`src/rtl/grad_weight_update.sv`:
```
// Gradient-descent weight register: subtracts capped Q8.8 steps from a Q24.8 weight with saturation,
// ending a run on convergence streak or iteration limit. Optional macro GWU_CAP_COUNT_EN adds cap_count.
module grad_weight_update #(
    parameter int unsigned MAX_ITER    = 1024,
    parameter logic [15:0] CONV_THRESH = 16'h0004,
    parameter int unsigned CONV_COUNT  = 8
) (
    input  logic        clk,
    input  logic        rst,
    input  logic        start,
    input  logic [31:0] w_init,
    input  logic        step_valid,
    output logic        step_ready,
    input  logic [15:0] step_in,
    input  logic        step_ovf,
    input  logic        step_unf,
    output logic [31:0] w_out,
    output logic        w_valid,
    output logic        busy,
    output logic        done,
    output logic        converged,
    output logic [15:0] iter_count
`ifdef GWU_CAP_COUNT_EN
    ,
    output logic [15:0] cap_count
`endif
);

    typedef enum logic [1:0] {IDLE, RUN, DONE} state_t;

    state_t             state_q;
    state_t             state_d;
    logic [7:0]         streak_q;
    logic               accept;
    logic               converging;
    logic               streak_hit;
    logic               iter_hit;
    logic [16:0]        step_mag;
    logic signed [32:0] diff;
    logic [31:0]        w_next;

    assign accept = step_valid && step_ready;

    // Step magnitude needs 17 bits so that the most negative step maps to +32768.
    always_comb begin
        step_mag   = step_in[15] ? (17'd0 - {1'b1, step_in}) : {1'b0, step_in};
        converging = (step_mag <= {1'b0, CONV_THRESH}) && !step_ovf && !step_unf;
        streak_hit = converging && (({1'b0, streak_q} + 9'd1) == 9'(CONV_COUNT));
        iter_hit   = ({1'b0, iter_count} + 17'd1) == 17'(MAX_ITER);
        diff       = $signed({w_out[31], w_out}) - $signed({{17{step_in[15]}}, step_in});
        if (diff[32] != diff[31]) begin
            w_next = diff[32] ? 32'h8000_0000 : 32'h7FFF_FFFF;
        end else begin
            w_next = diff[31:0];
        end
    end

    always_ff @(posedge clk) begin
        if (rst) begin
            state_q <= IDLE;
        end else begin
            state_q <= state_d;
        end
    end

    always_comb begin
        state_d = state_q;
        if (start) begin
            state_d = RUN;
        end else if ((state_q == RUN) && accept && (streak_hit || iter_hit)) begin
            state_d = DONE;
        end
    end

    always_comb begin
        step_ready = (state_q == RUN) && !start;
        busy       = (state_q == RUN);
        done       = (state_q == DONE);
    end

    // Convergence wins when both end conditions land on the same step.
    always_ff @(posedge clk) begin
        if (rst) begin
            w_out      <= 32'd0;
            w_valid    <= 1'b0;
            iter_count <= 16'd0;
            streak_q   <= 8'd0;
            converged  <= 1'b0;
        end else if (start) begin
            w_out      <= w_init;
            w_valid    <= 1'b0;
            iter_count <= 16'd0;
            streak_q   <= 8'd0;
            converged  <= 1'b0;
        end else if (accept) begin
            w_out      <= w_next;
            w_valid    <= 1'b1;
            iter_count <= iter_count + 16'd1;
            streak_q   <= converging ? (streak_q + 8'd1) : 8'd0;
            if (streak_hit) begin
                converged <= 1'b1;
            end
        end else begin
            w_valid <= 1'b0;
        end
    end

`ifdef GWU_CAP_COUNT_EN
    always_ff @(posedge clk) begin
        if (rst || start) begin
            cap_count <= 16'd0;
        end else if (accept && (step_ovf || step_unf) && (cap_count != 16'hFFFF)) begin
            cap_count <= cap_count + 16'd1;
        end
    end
`endif

endmodule

```
`config.mk`:
```
export PLATFORM = ihp-sg13g2
export DESIGN_NAME = grad_weight_update
export DESIGN_NICKNAME = d
export VERILOG_FILES = /design/src/rtl/grad_weight_update.sv
export SDC_FILE = /design/constraint.sdc
export NUM_CORES = 1
export LEC_CHECK = 0
export ABC_AREA = 1
export BUFFER_PORTS_ARGS = -buffer_cell sg13g2_buf_2
export CAP_MARGIN = 5
export CORE_UTILIZATION = 58
export CTS_CLUSTER_DIAMETER = 100
export DETAILED_ROUTE_END_ITERATION = 12
export GPL_ROUTABILITY_DRIVEN = 0
export GPL_TIMING_DRIVEN = 0
export PLACE_DENSITY = 0.84
export SLEW_MARGIN = 15
export SYNTH_ARGS = -nofsm -noshare
export SYNTH_HDL_FRONTEND = slang
export SYNTH_SLANG_ARGS = --single-unit
```
`constraint.sdc`:
```
create_clock -name clk -period 5.2 [get_ports clk]
set_input_delay 0.52 -clock clk [delete_from_list [all_inputs] [get_ports clk]]
set_output_delay 0.52 -clock clk [all_outputs]
set_load 0.02 [all_outputs]
```
Word-level counts from Yosys, hierarchy flattened
Cells that the tools add are included.
Widths: inputs -> output; s select.
{"block": "word_totals", "elab_cells": 43, "input_bits": 54, "out_inout_bits": 53, "ff_bits": 60}
{"block": "op_classes", "n_reduce_logical": 15, "mux": 9, "magnitude_cmp": 1, "add_sub_neg": 6, "n_eq_ne": 5}
{"op": "$mux 32", "n": 4}
{"op": "$sub 32x16->33", "n": 1}
{"op": "$add 16x1->17 const B", "n": 1}
{"op": "$eq 17x11->1 const B", "n": 1}
{"op": "$le 17x3->1 const B", "n": 1}
{"op": "$mux 17", "n": 1}
{"op": "$sub 1x17->17 const A", "n": 1}
{"op": "$add 16x1->16 const B", "n": 1}
{"op": "$add 8x1->9 const B", "n": 1}
{"op": "$eq 9x4->1 const B", "n": 1}
{"op": "$add 8x1->8 const B", "n": 1}
{"op": "$mux 8", "n": 1}
{"op": "$logic_and 1x1->1", "n": 7}
{"op": "$reduce_bool 2->1", "n": 2}
{"op": "$logic_not 1->1", "n": 3}
{"op": "$mux 1", "n": 3}
{"op": "$eq 2x1->1 const B", "n": 1}
{"op": "$eq 2x2->1 const B", "n": 1}
{"op": "$reduce_and 2->1", "n": 1}
{"op": "$reduce_or 2->1", "n": 1}
{"op": "$logic_or 1x1->1", "n": 1}
{"op": "$ne 1x1->1", "n": 1}

Depth between registers and ports, before layout
Gate-level depths: netlist of the first run.
{"block": "logic_depth", "ltp_word": 10, "mapped_depth": 29, "mapped_depth_nobuf": 28}

Worst setup path after synthesis of the first run
No wires, ideal clock.
{"block": "synth_path", "path_kind": "input-to-reg", "start": "in step_in[0]", "end": "reg w_out[5]", "path_slack_ps": 2823, "path_buffers": 2, "t_required_ps": 5073, "cell_stages": 29, "t_arrival_ps": 2250, "setup_time_ps": 127, "cell_sequence": "inv_4 > nor2_2 > o21ai_1 > nand2_2 > nand2_2 > nand2_2 > nand2_2 > nand3_1 > nand2_2 > nand4_1 > nand2_2 > nand3_1 > nand2_2 > nand3_1 > nand2_2 > nand2_2 > nand2_2 > nand2_2 > nand2_2 > nand2_2 > nand2_2 > nand2_2 > nand3_1 > buf_8 > inv_16 > buf_16 > o21ai_1 > nand2b_2 > a21oi_2"}
{"block": "synth_between", "elab_chain_len": 5, "elab_cells_between_ends": 6, "classes_between": "1 x add/sub; 1 x eq/ne; 4 x mux"}
{"element": "from (decl)", "line": "14", "rtl": "input logic [15:0] step_in,"}
{"element": "$sub 32x16->33 *", "line": "50", "rtl": "diff = $signed({w_out[31], w_out}) - $signed({{17{step_in[15]}}, step_in});"}
{"element": "$mux 32 / $ne 1x1->1 (equally long branches)", "line": "52, 51"}
{"element": "$mux 32 *", "line": "51", "rtl": "if (diff[32] != diff[31]) begin"}
{"element": "$mux 32 *", "line": "95", "rtl": "end else if (accept) begin"}
{"element": "$mux 32 *", "line": "89", "rtl": "end else if (start) begin"}
{"element": "to (signal assigned)", "line": "90", "rtl": "w_out <= w_init;"}
{"element": "to (signal assigned)", "line": "96", "rtl": "w_out <= w_next;"}
{"element": "to (decl)", "line": "17", "rtl": "output logic [31:0] w_out,"}
Mark *: on every way between the ends. The rest lies on a longest branch, timed or not. The select of a mux whose other input is x is not followed.
A chain may end at the register's enable or synchronous reset.

Final worst setup path of the first run
{"block": "layout_path", "start": "in step_in[0]", "end": "reg w_out[25]"}
The elaborated chain is that of the path after synthesis.

==> flow_summary.yaml, run 1 <==
sta:
  finalCriticalPeriod_ns: 2.68
  worst_slew_pin_slew_ns: 0.269
  max_freq_mhz: 374
  relSlewSlack_pct: 89.3
  hold_viol_final: 0
  drv_fanout: 1
  fin_tns_setup_ns: 0
  setup_ws_ns: 2.52
  skew_ns: 0.00362
  slew_violations: 0
  post-route-period-util_pct: 51.5
  setup_viol: 0
  rsz0062_at_grt: "false"
worst_setup_path:
  critPathRequiredTime_ns: 5.41
  cpMostUsedCell: "nand2_2"
  path_buf_inv: 6
  crit_path_start: "step_in[0]"
  cp-end-kind: "flop"
  crit_arrival_ns: 2.88
  crit_fanout: 8
  cp_slowest_cell: "o21ai_1"
  cpLargestDelayFamily: "simple AND/OR/NAND/NOR gates"
  cp-start-kind: "input pin"
  r2r_start: "w_out[0]$_SDFFE_PP0P_"
  path_class: "input pin to flop"
  crit_path_max_incr_delay_ns: 0.19
logic_synthesis:
  muxShareOfSynthArea_pct: 0
  synth_cell_types: 35
  synth-simple-area-share_pct: 33.5
  yosys_warnings: 1
  seq_area_frac_synth_pct: 33.2
  synth-seq-cells: 60
  netlist_instances: 693
  synth_comb_area_leader: "simple AND/OR/NAND/NOR gates"
  syn_area_per_cell_um2: 12.8
  syn-cell-area_mm2: 0.00884
  synth_xor_area_share_pct: 7.88
  synth_compound_area_share_pct: 15.1
worst_hold_path:
  hold_class: "flop to flop"
  worstHoldStart: "streak_q[2]$_SDFFE_PP0P_"
cells_and_area:
  final_cell_mix: "nand2_1, buf_2, nor2_1"
  fillers: 746
  mostFrequentLayoutCell: "nand2_1"
  layout-drive-gt1-share_pct: 22.1
  syn_to_final_growth_pct: 22.0
  antennaDiodeCount: 0
  nets: 951
clocking:
  cts_htree_levels: 4
  cts_num_sinks: 60
  ctsHoldBuffers: 0
  postCtsSetupBuffers: 0
  root_buffer: "buf_4"
  clock_latency_ns: 0.33
  cts_buffers: 17
  tritoncts: "done"
  cts_max_path_buffers: 2
  cts.repair.resized: 0
  clkSlewWorstSetupHoldPaths_ns: 0.03
global_route:
  use_metal2_pct: 30.1
  grt_antenna_before_repair: 0
  grt_first_pass_wirelength_um: 32300
  grt.metal3_usage_pct: 15.8
  grt_max_degree: 17
  top_usage_layer: "Metal2"
  grt.total_usage_pct: 11.0
  grt_pass1_vias: 4938
  metal4_usage_pct: 0.0716
  grt_overflow: 0
drt:
  drc: 0
  post_drt_wl_per_cell_um: 22.5
  wl_um: 20200
  drt_iter0_markers: 388
  ant_nets: 0
  drt_first_pass_iters: 5
  via_count: 5053
  viasPerCell: 5.62
run:
  maxCapViolCount: 0
floorplanning:
  core_area_mm2: 0.0149
  tap_cells: 0
  die_h_um: 158
  rows: 32
  initial_core_util_pct: 59.5
  die_area_mm2: 0.0251
  io_pins: 107
  die_x_um: 158
outcome:
  violations: "max-fanout violations"
  status: "finished with violations"
place:
  dp_worst_setup_slack_ns: 2.24
  io_buffers: 103
  dp_hpwl_um: 16500
pwr:
  ir_drop_mv: 1.78
  p_leak_nw: 315
  power.density_mw_per_mm2: 120
[cells by family after synthesis]
kind of cell,Yosys count
and+or+nand+nor,344
buffers and inverters,107
DFF,60
other,1
xor gates and xnor gates,48
AOI/OAI and AO/OA,133
[area by class of cell]
cell class | instances | area, µm² | area share, %
inverters | 79 | 470 | 4.36
clock inverters | 4 | 21.8 | 0.202
flip-flops and latches | 60 | 2940 | 27.2
clock buffers | 17 | 392 | 3.63
multi-input cells | 525 | 4990 | 46.3
tie cells | 60 | 435 | 4.04
plain buffers | 28 | 434 | 4.02
repair buffers | 126 | 1100 | 10.2
[worst reg2reg max path: cells and delay by family (launching register included)]
family	cells	stage delay, ns
AND/OR/NAND/NOR	22	1.52
AO/OA/AOI/OAI	3	0.41
buffers and inverters	4	0.37
flip-flops	1	0.23
[sequential cells by signal, indices dropped and copies added (netlist names)]
signal      flops
w_out          32
iter_count     16
converged       1
state_q         2
w_valid         1
streak_q        8
[per-layer routing]
layer	wire [µm]	share of wire [%]	vias to the layer above
Metal1	-	-	2630
Metal2	10900	54	2224
Metal3	8320	41	195
Metal4	935	4.6	4
Metal5	30	0.15	-
[path summary, 6_finish.rpt]
path / endpoint / slack, ns / depth (start not counted)
max: w_out[25]$_SDFFE_PP0P_ / 2.52 / 31
min: streak_q[2]$_SDFFE_PP0P_ / 0.30 / 2
max reg2reg: w_out[25]$_SDFFE_PP0P_ / 2.56 / 29
min reg2reg: streak_q[2]$_SDFFE_PP0P_ / 0.30 / 2
[power by group]
part / switching, mW / internal (mW) / total [mW]
clock: 0.139 / 0.234 / 0.373
combinational: 0.150 / 0.110 / 0.260
sequential: 0.0166 / 0.650 / 0.667
[metrics by stage]
step / power (mW) / hold WS [ns] / utilization [%] / area, µm² / instances
6_report: 1.30 / 0.298 / 72.6 / 10800 / 899
5_1_grt: 1.36 / 0.293 / 72.6 / 10800 / 899
4_1_cts: 1.30 / 0.301 / 72.6 / 10800 / 899
3_5_place_dp: 0.927 / 0.291 / 69.8 / 10400 / 878
3_3_place_gp: 0.914 / 0.283 / 68.7 / 10200 / 855
2_1_floorplan: 0.853 / 0.270 / - / 9270 / 752
[Yosys cell counts]
cell type | count | area [µm²]
buf_2 | 1 | 9.07
nand2_1 | 107 | 777
nor4_1 | 7 | 76.2
nor2b_1 | 23 | 209
buf_8 | 8 | 189
nand2_2 | 18 | 196
nand4_1 | 8 | 87.1
nand3_1 | 25 | 227
xor2_1 | 14 | 203
nor2_1 | 82 | 595
o21ai_1 | 44 | 399
nand2b_2 | 20 | 290
buf_4 | 2 | 29.0
dfrbpq_1 | 60 | 2940
inv_1 | 74 | 403
tiehi | 1 | 7.26
and3_1 | 1 | 12.7
xnor2_1 | 34 | 494
inv_2 | 3 | 21.8
buf_16 | 2 | 90.7
inv_16 | 1 | 34.5
buf_1 | 14 | 102
and2_1 | 4 | 36.3
nor3_1 | 28 | 254
or2_1 | 1 | 9.07
a21oi_1 | 65 | 590
nand2b_1 | 16 | 145
a221oi_1 | 2 | 29.0
nand3b_1 | 1 | 12.7
dlygate4sd2_1 | 1 | 14.5
nor2_2 | 2 | 21.8
inv_4 | 1 | 10.9
a22oi_1 | 1 | 10.8
a21oi_2 | 21 | 305
and4_1 | 1 | 14.5
(Power assumes the default switching activity.)
==> inputs of run 2 (changes only) <==
==> constraint.sdc (replaced) <==
create_clock -name clk -period 2.7 [get_ports clk]
set_input_delay 0.27 -clock clk [delete_from_list [all_inputs] [get_ports clk]]
set_output_delay 0.27 -clock clk [all_outputs]
set_load 0.02 [all_outputs]
==> run 2 against run 1 <==
  * The run still ends with max-fanout violations unresolved
  * Global-route usage stayed put
  * Largest cell class unchanged
  * Critical path depth is 2 lower
  * Via count hardly changed
  * Clock skew hardly changed
  * Largest power group unchanged
  * Critical path type is now flop to flop
==> flow_summary.yaml, run 2 (synthesis results as in run 1) <==
cells_and_area:
  largest_registers: "w_out: 32 flops, iter_count: 16 flops, streak_q: 8 flops"
  syn_to_final_growth_pct: 22.0
  final_cell_mix: "nand2_1, buf_2, nor2_1"
  mostFrequentLayoutCell: "nand2_1"
  regMostFlops: "w_out"
  layout-drive-gt1-share_pct: 22.4
  stdcell_count: 899
  largest_reg_flops: 32
  nets: 951
  stdcell_area_mm2: 0.0108
  antennaDiodeCount: 0
clocking:
  root_buffer: "buf_4"
  clock_latency_ns: 0.33
  cts_max_path_buffers: 2
  cts_buffers: 17
  clkSlewWorstSetupHoldPaths_ns: 0.03
  ctsHoldBuffers: 0
  tritoncts: "done"
  cts_num_sinks: 60
  cts_htree_levels: 4
sta:
  timing.hold.ws_ns: 0.0711
  post-route-period-util_pct: 96.2
  slew_violations: 0
  rsz0062_at_grt: "false"
  skew_ns: 0.00357
  setup_ws_ns: 0.104
  setup_viol: 0
  worst_slew_pin_slew_ns: 0.273
  relSlewSlack_pct: 89.1
  max_freq_mhz: 385
  hold_viol_final: 0
  finalCriticalPeriod_ns: 2.60
  drv_fanout: 1
place:
  io_buffers: 103
  dp_worst_setup_slack_ns: -0.00794
  placed_area_mm2: 0.0104
  dp_hpwl_um: 16500
  dp_cells: 878
worst_setup_path:
  cp_slowest_cell: "dfrbpq_1"
  critPathRequiredTime_ns: 2.90
  crit_path_max_incr_delay_ns: 0.23
  cpMostUsedCell: "nand2_2"
  cp-end-kind: "flop"
  rrSetupSlack_ns: 0.10
  path_class: "flop to flop"
  cp-start-kind: "flop"
  crit_fanout: 8
  crit_arrival_ns: 2.80
global_route:
  grt_overflow: 0
  grt_first_pass_wirelength_um: 32300
  top_usage_layer: "Metal2"
  grt_pass1_vias: 4938
  grt_max_degree: 17
  grt.metal3_usage_pct: 15.8
  use_metal2_pct: 30.1
  grt_antenna_before_repair: 0
  metal4_usage_pct: 0.0716
  grt.total_usage_pct: 11.0
floorplanning:
  die_x_um: 158
  initial_core_util_pct: 59.5
  core_area_mm2: 0.0149
  die_h_um: 158
  io_pins: 107
  rows: 32
  die_area_mm2: 0.0251
  tap_cells: 0
drt:
  post_drt_wl_per_cell_um: 22.4
  drt_first_pass_iters: 5
  via_count: 5052
  drt_iter0_markers: 417
  viasPerCell: 5.62
  drc: 0
  wl_um: 20100
  ant_nets: 0
pwr:
  p_leak_nw: 316
  ir_drop_mv: 3.42
  power.density_mw_per_mm2: 232
outcome:
  violations: "max-fanout violations"
  status: "finished with violations"
run:
  maxCapViolCount: 0
worst_hold_path:
  hold_class: "input pin to flop"
[run 2: cell count changes in the layout (fill, tap and decap cells not counted)]
cell | before | now
buf_1 | 37 | 35
buf_2 | 104 | 106
[run 2: final cells by class]
class / instances / area [µm²]
buffer: 28 / 434
inverter: 79 / 470
timing repair buffer: 126 / 1100
multi-input combinational: 525 / 4990
sequential: 60 / 2940
tie: 60 / 435
clock inverter: 4 / 21.8
fill: 744 / 4070
clock buffer: 17 / 392
[run 2: worst paths after layout]
check	endpoint	from	cells past startpoint
min reg2reg	streak_q[2]$_SDFFE_PP0P_	streak_q[2]$_SDFFE_PP0P_	2
max	w_out[25]$_SDFFE_PP0P_	w_out[0]$_SDFFE_PP0P_	29
min	w_out[0]$_SDFFE_PP0P_	rst	2
max reg2reg	w_out[25]$_SDFFE_PP0P_	w_out[0]$_SDFFE_PP0P_	29
[run 2: per-layer routing]
| layer | wire length, µm | up-vias |
|---|---|---|
| Metal3 | 8290 | 204 |
| Metal2 | 10800 | 2216 |
| Metal4 | 1040 | 0 |
| Metal1 | - | 2632 |
| Metal5 | 0 | - |
[run 2: worst max-delay path: cells and delay by family, from the launching register on]
kind | cells | cell delay [ns]
DFF | 1 | 0.23
and+or+nand+nor | 22 | 1.51
AOI/OAI and AO/OA | 3 | 0.39
buffers and inverters | 4 | 0.34
[run 2: what timing repair did]
item                                    CTS  global route
setup buffers                             0             0
endpoints found under the setup margin    0            15
resized for setup                         0             2
[run 2: power by group]
part | switching, mW | internal (mW)
Clock | 0.264 | 0.450
Sequential | 0.0318 | 1.25
Combinational | 0.288 | 0.212
[run 2: stage by stage]
step | utilization (%) | TNS, ns | power (mW)
floorplan | - | 0 | 1.64
global placement | 68.7 | 0 | 1.76
detailed placement | 69.8 | -0.00794 | 1.79
CTS | 72.6 | 0 | 2.51
global route | 72.6 | 0 | 2.61
finish | 72.6 | 0 | 2.50
==> inputs of run 3 (changes only) <==
--- a/config.mk
+++ b/config.mk
@@ -5,7 +5,6 @@
 export SDC_FILE = /design/constraint.sdc
 export NUM_CORES = 1
 export LEC_CHECK = 0
-export ABC_AREA = 1
 export BUFFER_PORTS_ARGS = -buffer_cell sg13g2_buf_2
 export CAP_MARGIN = 5
 export CORE_UTILIZATION = 58
==> run 3 against run 2 <==
  * The run still ends with max-fanout violations unresolved
  * Worst setup slack improved by 0.071 ns
  * Highest routed layer is now Metal5
  * Sequential share of layout area is 1.3 points lower
  * Global-route usage rose by 1.9 points
  * Critical path type unchanged
==> flow_summary.yaml, run 3 <==
logic_synthesis:
  synth_cell_types: 34
  synth_flop_cell: "dfrbpq_1"
  synth_commonest_cells: "a21oi_1, nor2_1, nand2_1"
  yosys_warnings: 1
  synth-simple-area-share_pct: 32.7
  netlist_instances: 711
  muxShareOfSynthArea_pct: 2.34
  yosys-top-cells-area: "dfrbpq_1, a21oi_1, nor2_1"
  yosysTopAreaCell: "dfrbpq_1"
  synth_most_common_cell: "a21oi_1"
  synth_comb_area_leader: "simple AND/OR/NAND/NOR gates"
  synth-seq-cells: 60
  synth_compound_area_share_pct: 19.5
  seq_area_frac_synth_pct: 31.6
  syn_area_per_cell_um2: 13.1
  syn-cell-area_mm2: 0.00930
  synth_xor_area_share_pct: 6.24
  synth_top_cell_area_share_pct: 31.6
floorplanning:
  initial_core_util_pct: 59.1
  io_pins: 107
  rows: 33
  die_area_mm2: 0.0261
  tap_cells: 0
  die_x_um: 162
  die_h_um: 162
  core_area_mm2: 0.0157
drt:
  via_count: 6058
  wl_um: 24800
  viasPerCell: 6.53
  ant_nets: 0
  drc: 0
  drt_first_pass_iters: 7
  post_drt_wl_per_cell_um: 26.8
  drt_iter0_markers: 664
worst_setup_path:
  crit_path_max_incr_delay_ns: 0.23
  path_class: "flop to flop"
  path_buf_inv: 7
  cpMostUsedCell: "buf_1"
  cpLargestDelayFamily: "buffers and inverters"
  path_cells: "buf_2 -> buf_1 -> or2_1 -> and2_1 -> nor4_1 -> nor4_1 -> a221oi_1 -> buf_4 -> o21ai_1 -> buf_2 -> buf_1 -> buf_8 -> buf_1 -> nand2_1 -> a21o_1 -> a21oi_1"
  r2r_start: "w_out[16]$_SDFFE_PP0P_"
  critPathRequiredTime_ns: 2.89
  cp-start-kind: "flop"
  crit_path_start: "w_out[16]$_SDFFE_PP0P_"
  crit_arrival_ns: 2.72
  cp-end-kind: "flop"
  rrSetupSlack_ns: 0.18
  cp_slowest_cell: "buf_1"
  crit_fanout: 8
sta:
  skew_ns: 0.00664
  timing.hold.ws_ns: 0.157
  drv_fanout: 1
  setup_viol: 0
  hold_viol_final: 0
  slew_violations: 0
  post-route-period-util_pct: 93.5
  relSlewSlack_pct: 86.2
  finalCriticalPeriod_ns: 2.52
  worst_slew_pin_slew_ns: 0.346
  fin_tns_setup_ns: 0
  rsz0062_at_grt: "false"
  max_freq_mhz: 396
clocking:
  root_buffer: "buf_4"
  cts_num_sinks: 60
  cts_max_path_buffers: 2
  clkSlewWorstSetupHoldPaths_ns: 0.03
  cts.repair.resized: 0
  clock_latency_ns: 0.33
  tritoncts: "done"
  cts_htree_levels: 4
  postCtsSetupBuffers: 0
  cts_buffers: 17
  ctsHoldBuffers: 0
global_route:
  grt_first_pass_wirelength_um: 38400
  grt.total_usage_pct: 12.9
  grt_max_degree: 17
  grt_overflow: 0
  grt_pass1_vias: 5625
  grt_antenna_before_repair: 0
cells_and_area:
  syn_to_final_growth_pct: 21.6
  nets: 980
  finish.utilization_pct: 71.9
  fillers: 801
  largest_reg_flops: 32
  mostFrequentLayoutCell: "buf_2"
  layout-drive-gt1-share_pct: 15.5
  final_cell_mix: "buf_2, buf_1, a21oi_1"
  antennaDiodeCount: 0
  stdcell_area_mm2: 0.0113
  largest_registers: "w_out: 32 flops, iter_count: 16 flops, streak_q: 8 flops"
  regMostFlops: "w_out"
pwr:
  power.density_mw_per_mm2: 222
  ir_drop_mv: 4.01
  p_total_mw: 2.51
  p_leak_nw: 334
place:
  io_buffers: 98
  dp_hpwl_um: 20100
  placed_area_mm2: 0.0109
run:
  maxCapViolCount: 0
worst_hold_path:
  hold_class: "input pin to flop"
  worstHoldStart: "w_init[26]"
outcome:
  status: "finished with violations"
  violations: "max-fanout violations"
-- run 3: logic make-up (layout without fill, tap and decap cells) --
group | after synthesis | count (layout)
flip-flops | 60 | 60
AND/OR/NAND/NOR | 337 | 337
buffers and inverters | 87 | 245
multiplexers | 12 | 12
XOR/XNOR | 40 | 40
AO/OA/AOI/OAI | 174 | 174
other | 1 | 60
-- run 3: tightest hold or removal path, cell delays in order --
cell and delay, ns:
buf_2 0.06, nand2_1 0.04, a221oi_1 0.08
-- run 3: layout make-up --
| class | instances | area (µm²) | share of cell area (%) |
|---|---|---|---|
| plain buffers | 61 | 559 | 4.94 |
| clock buffers | 17 | 392 | 3.46 |
| clock inverters | 4 | 21.8 | 0.192 |
| inverters | 26 | 142 | 1.25 |
| multi-input cells | 563 | 5660 | 50.0 |
| flip-flops and latches | 60 | 2940 | 26.0 |
| tie cells | 60 | 435 | 3.85 |
| repair buffers | 137 | 1170 | 10.4 |
-- run 3: report_power, final --
part | internal (mW) | switching (mW)
Sequential | 1.25 | 0.0230
Combinational | 0.213 | 0.304
Clock | 0.450 | 0.272
Total | 1.91 | 0.600
-- run 3: metrics by stage --
| stage | instances | setup WS, ns |
|---|---|---|
| floorplan | 770 | 0.965 |
| global placement | 868 | 0.556 |
| detailed placement | 907 | 0.177 |
| CTS | 928 | 0.223 |
| global route | 928 | 0.0233 |
| finish | 928 | 0.175 |
-- run 3: per-layer routing --
layer | GRT usage (%) | vias up | routed length (µm)
Metal5 | 0 | - | 70
Metal2 | 34.2 | 2703 | 11900
Metal1 | - | 2906 | -
Metal4 | 1.20 | 13 | 2790
Metal3 | 18.2 | 436 | 10000
-- run 3: worst paths after layout --
kind / to / cells past startpoint
setup reg to reg: w_out[17]$_SDFFE_PP0P_ / 16
hold reg to reg: converged$_SDFFE_PP0P_ / 2
setup / recovery: w_out[17]$_SDFFE_PP0P_ / 16
hold / removal: w_out[26]$_SDFFE_PP0P_ / 3
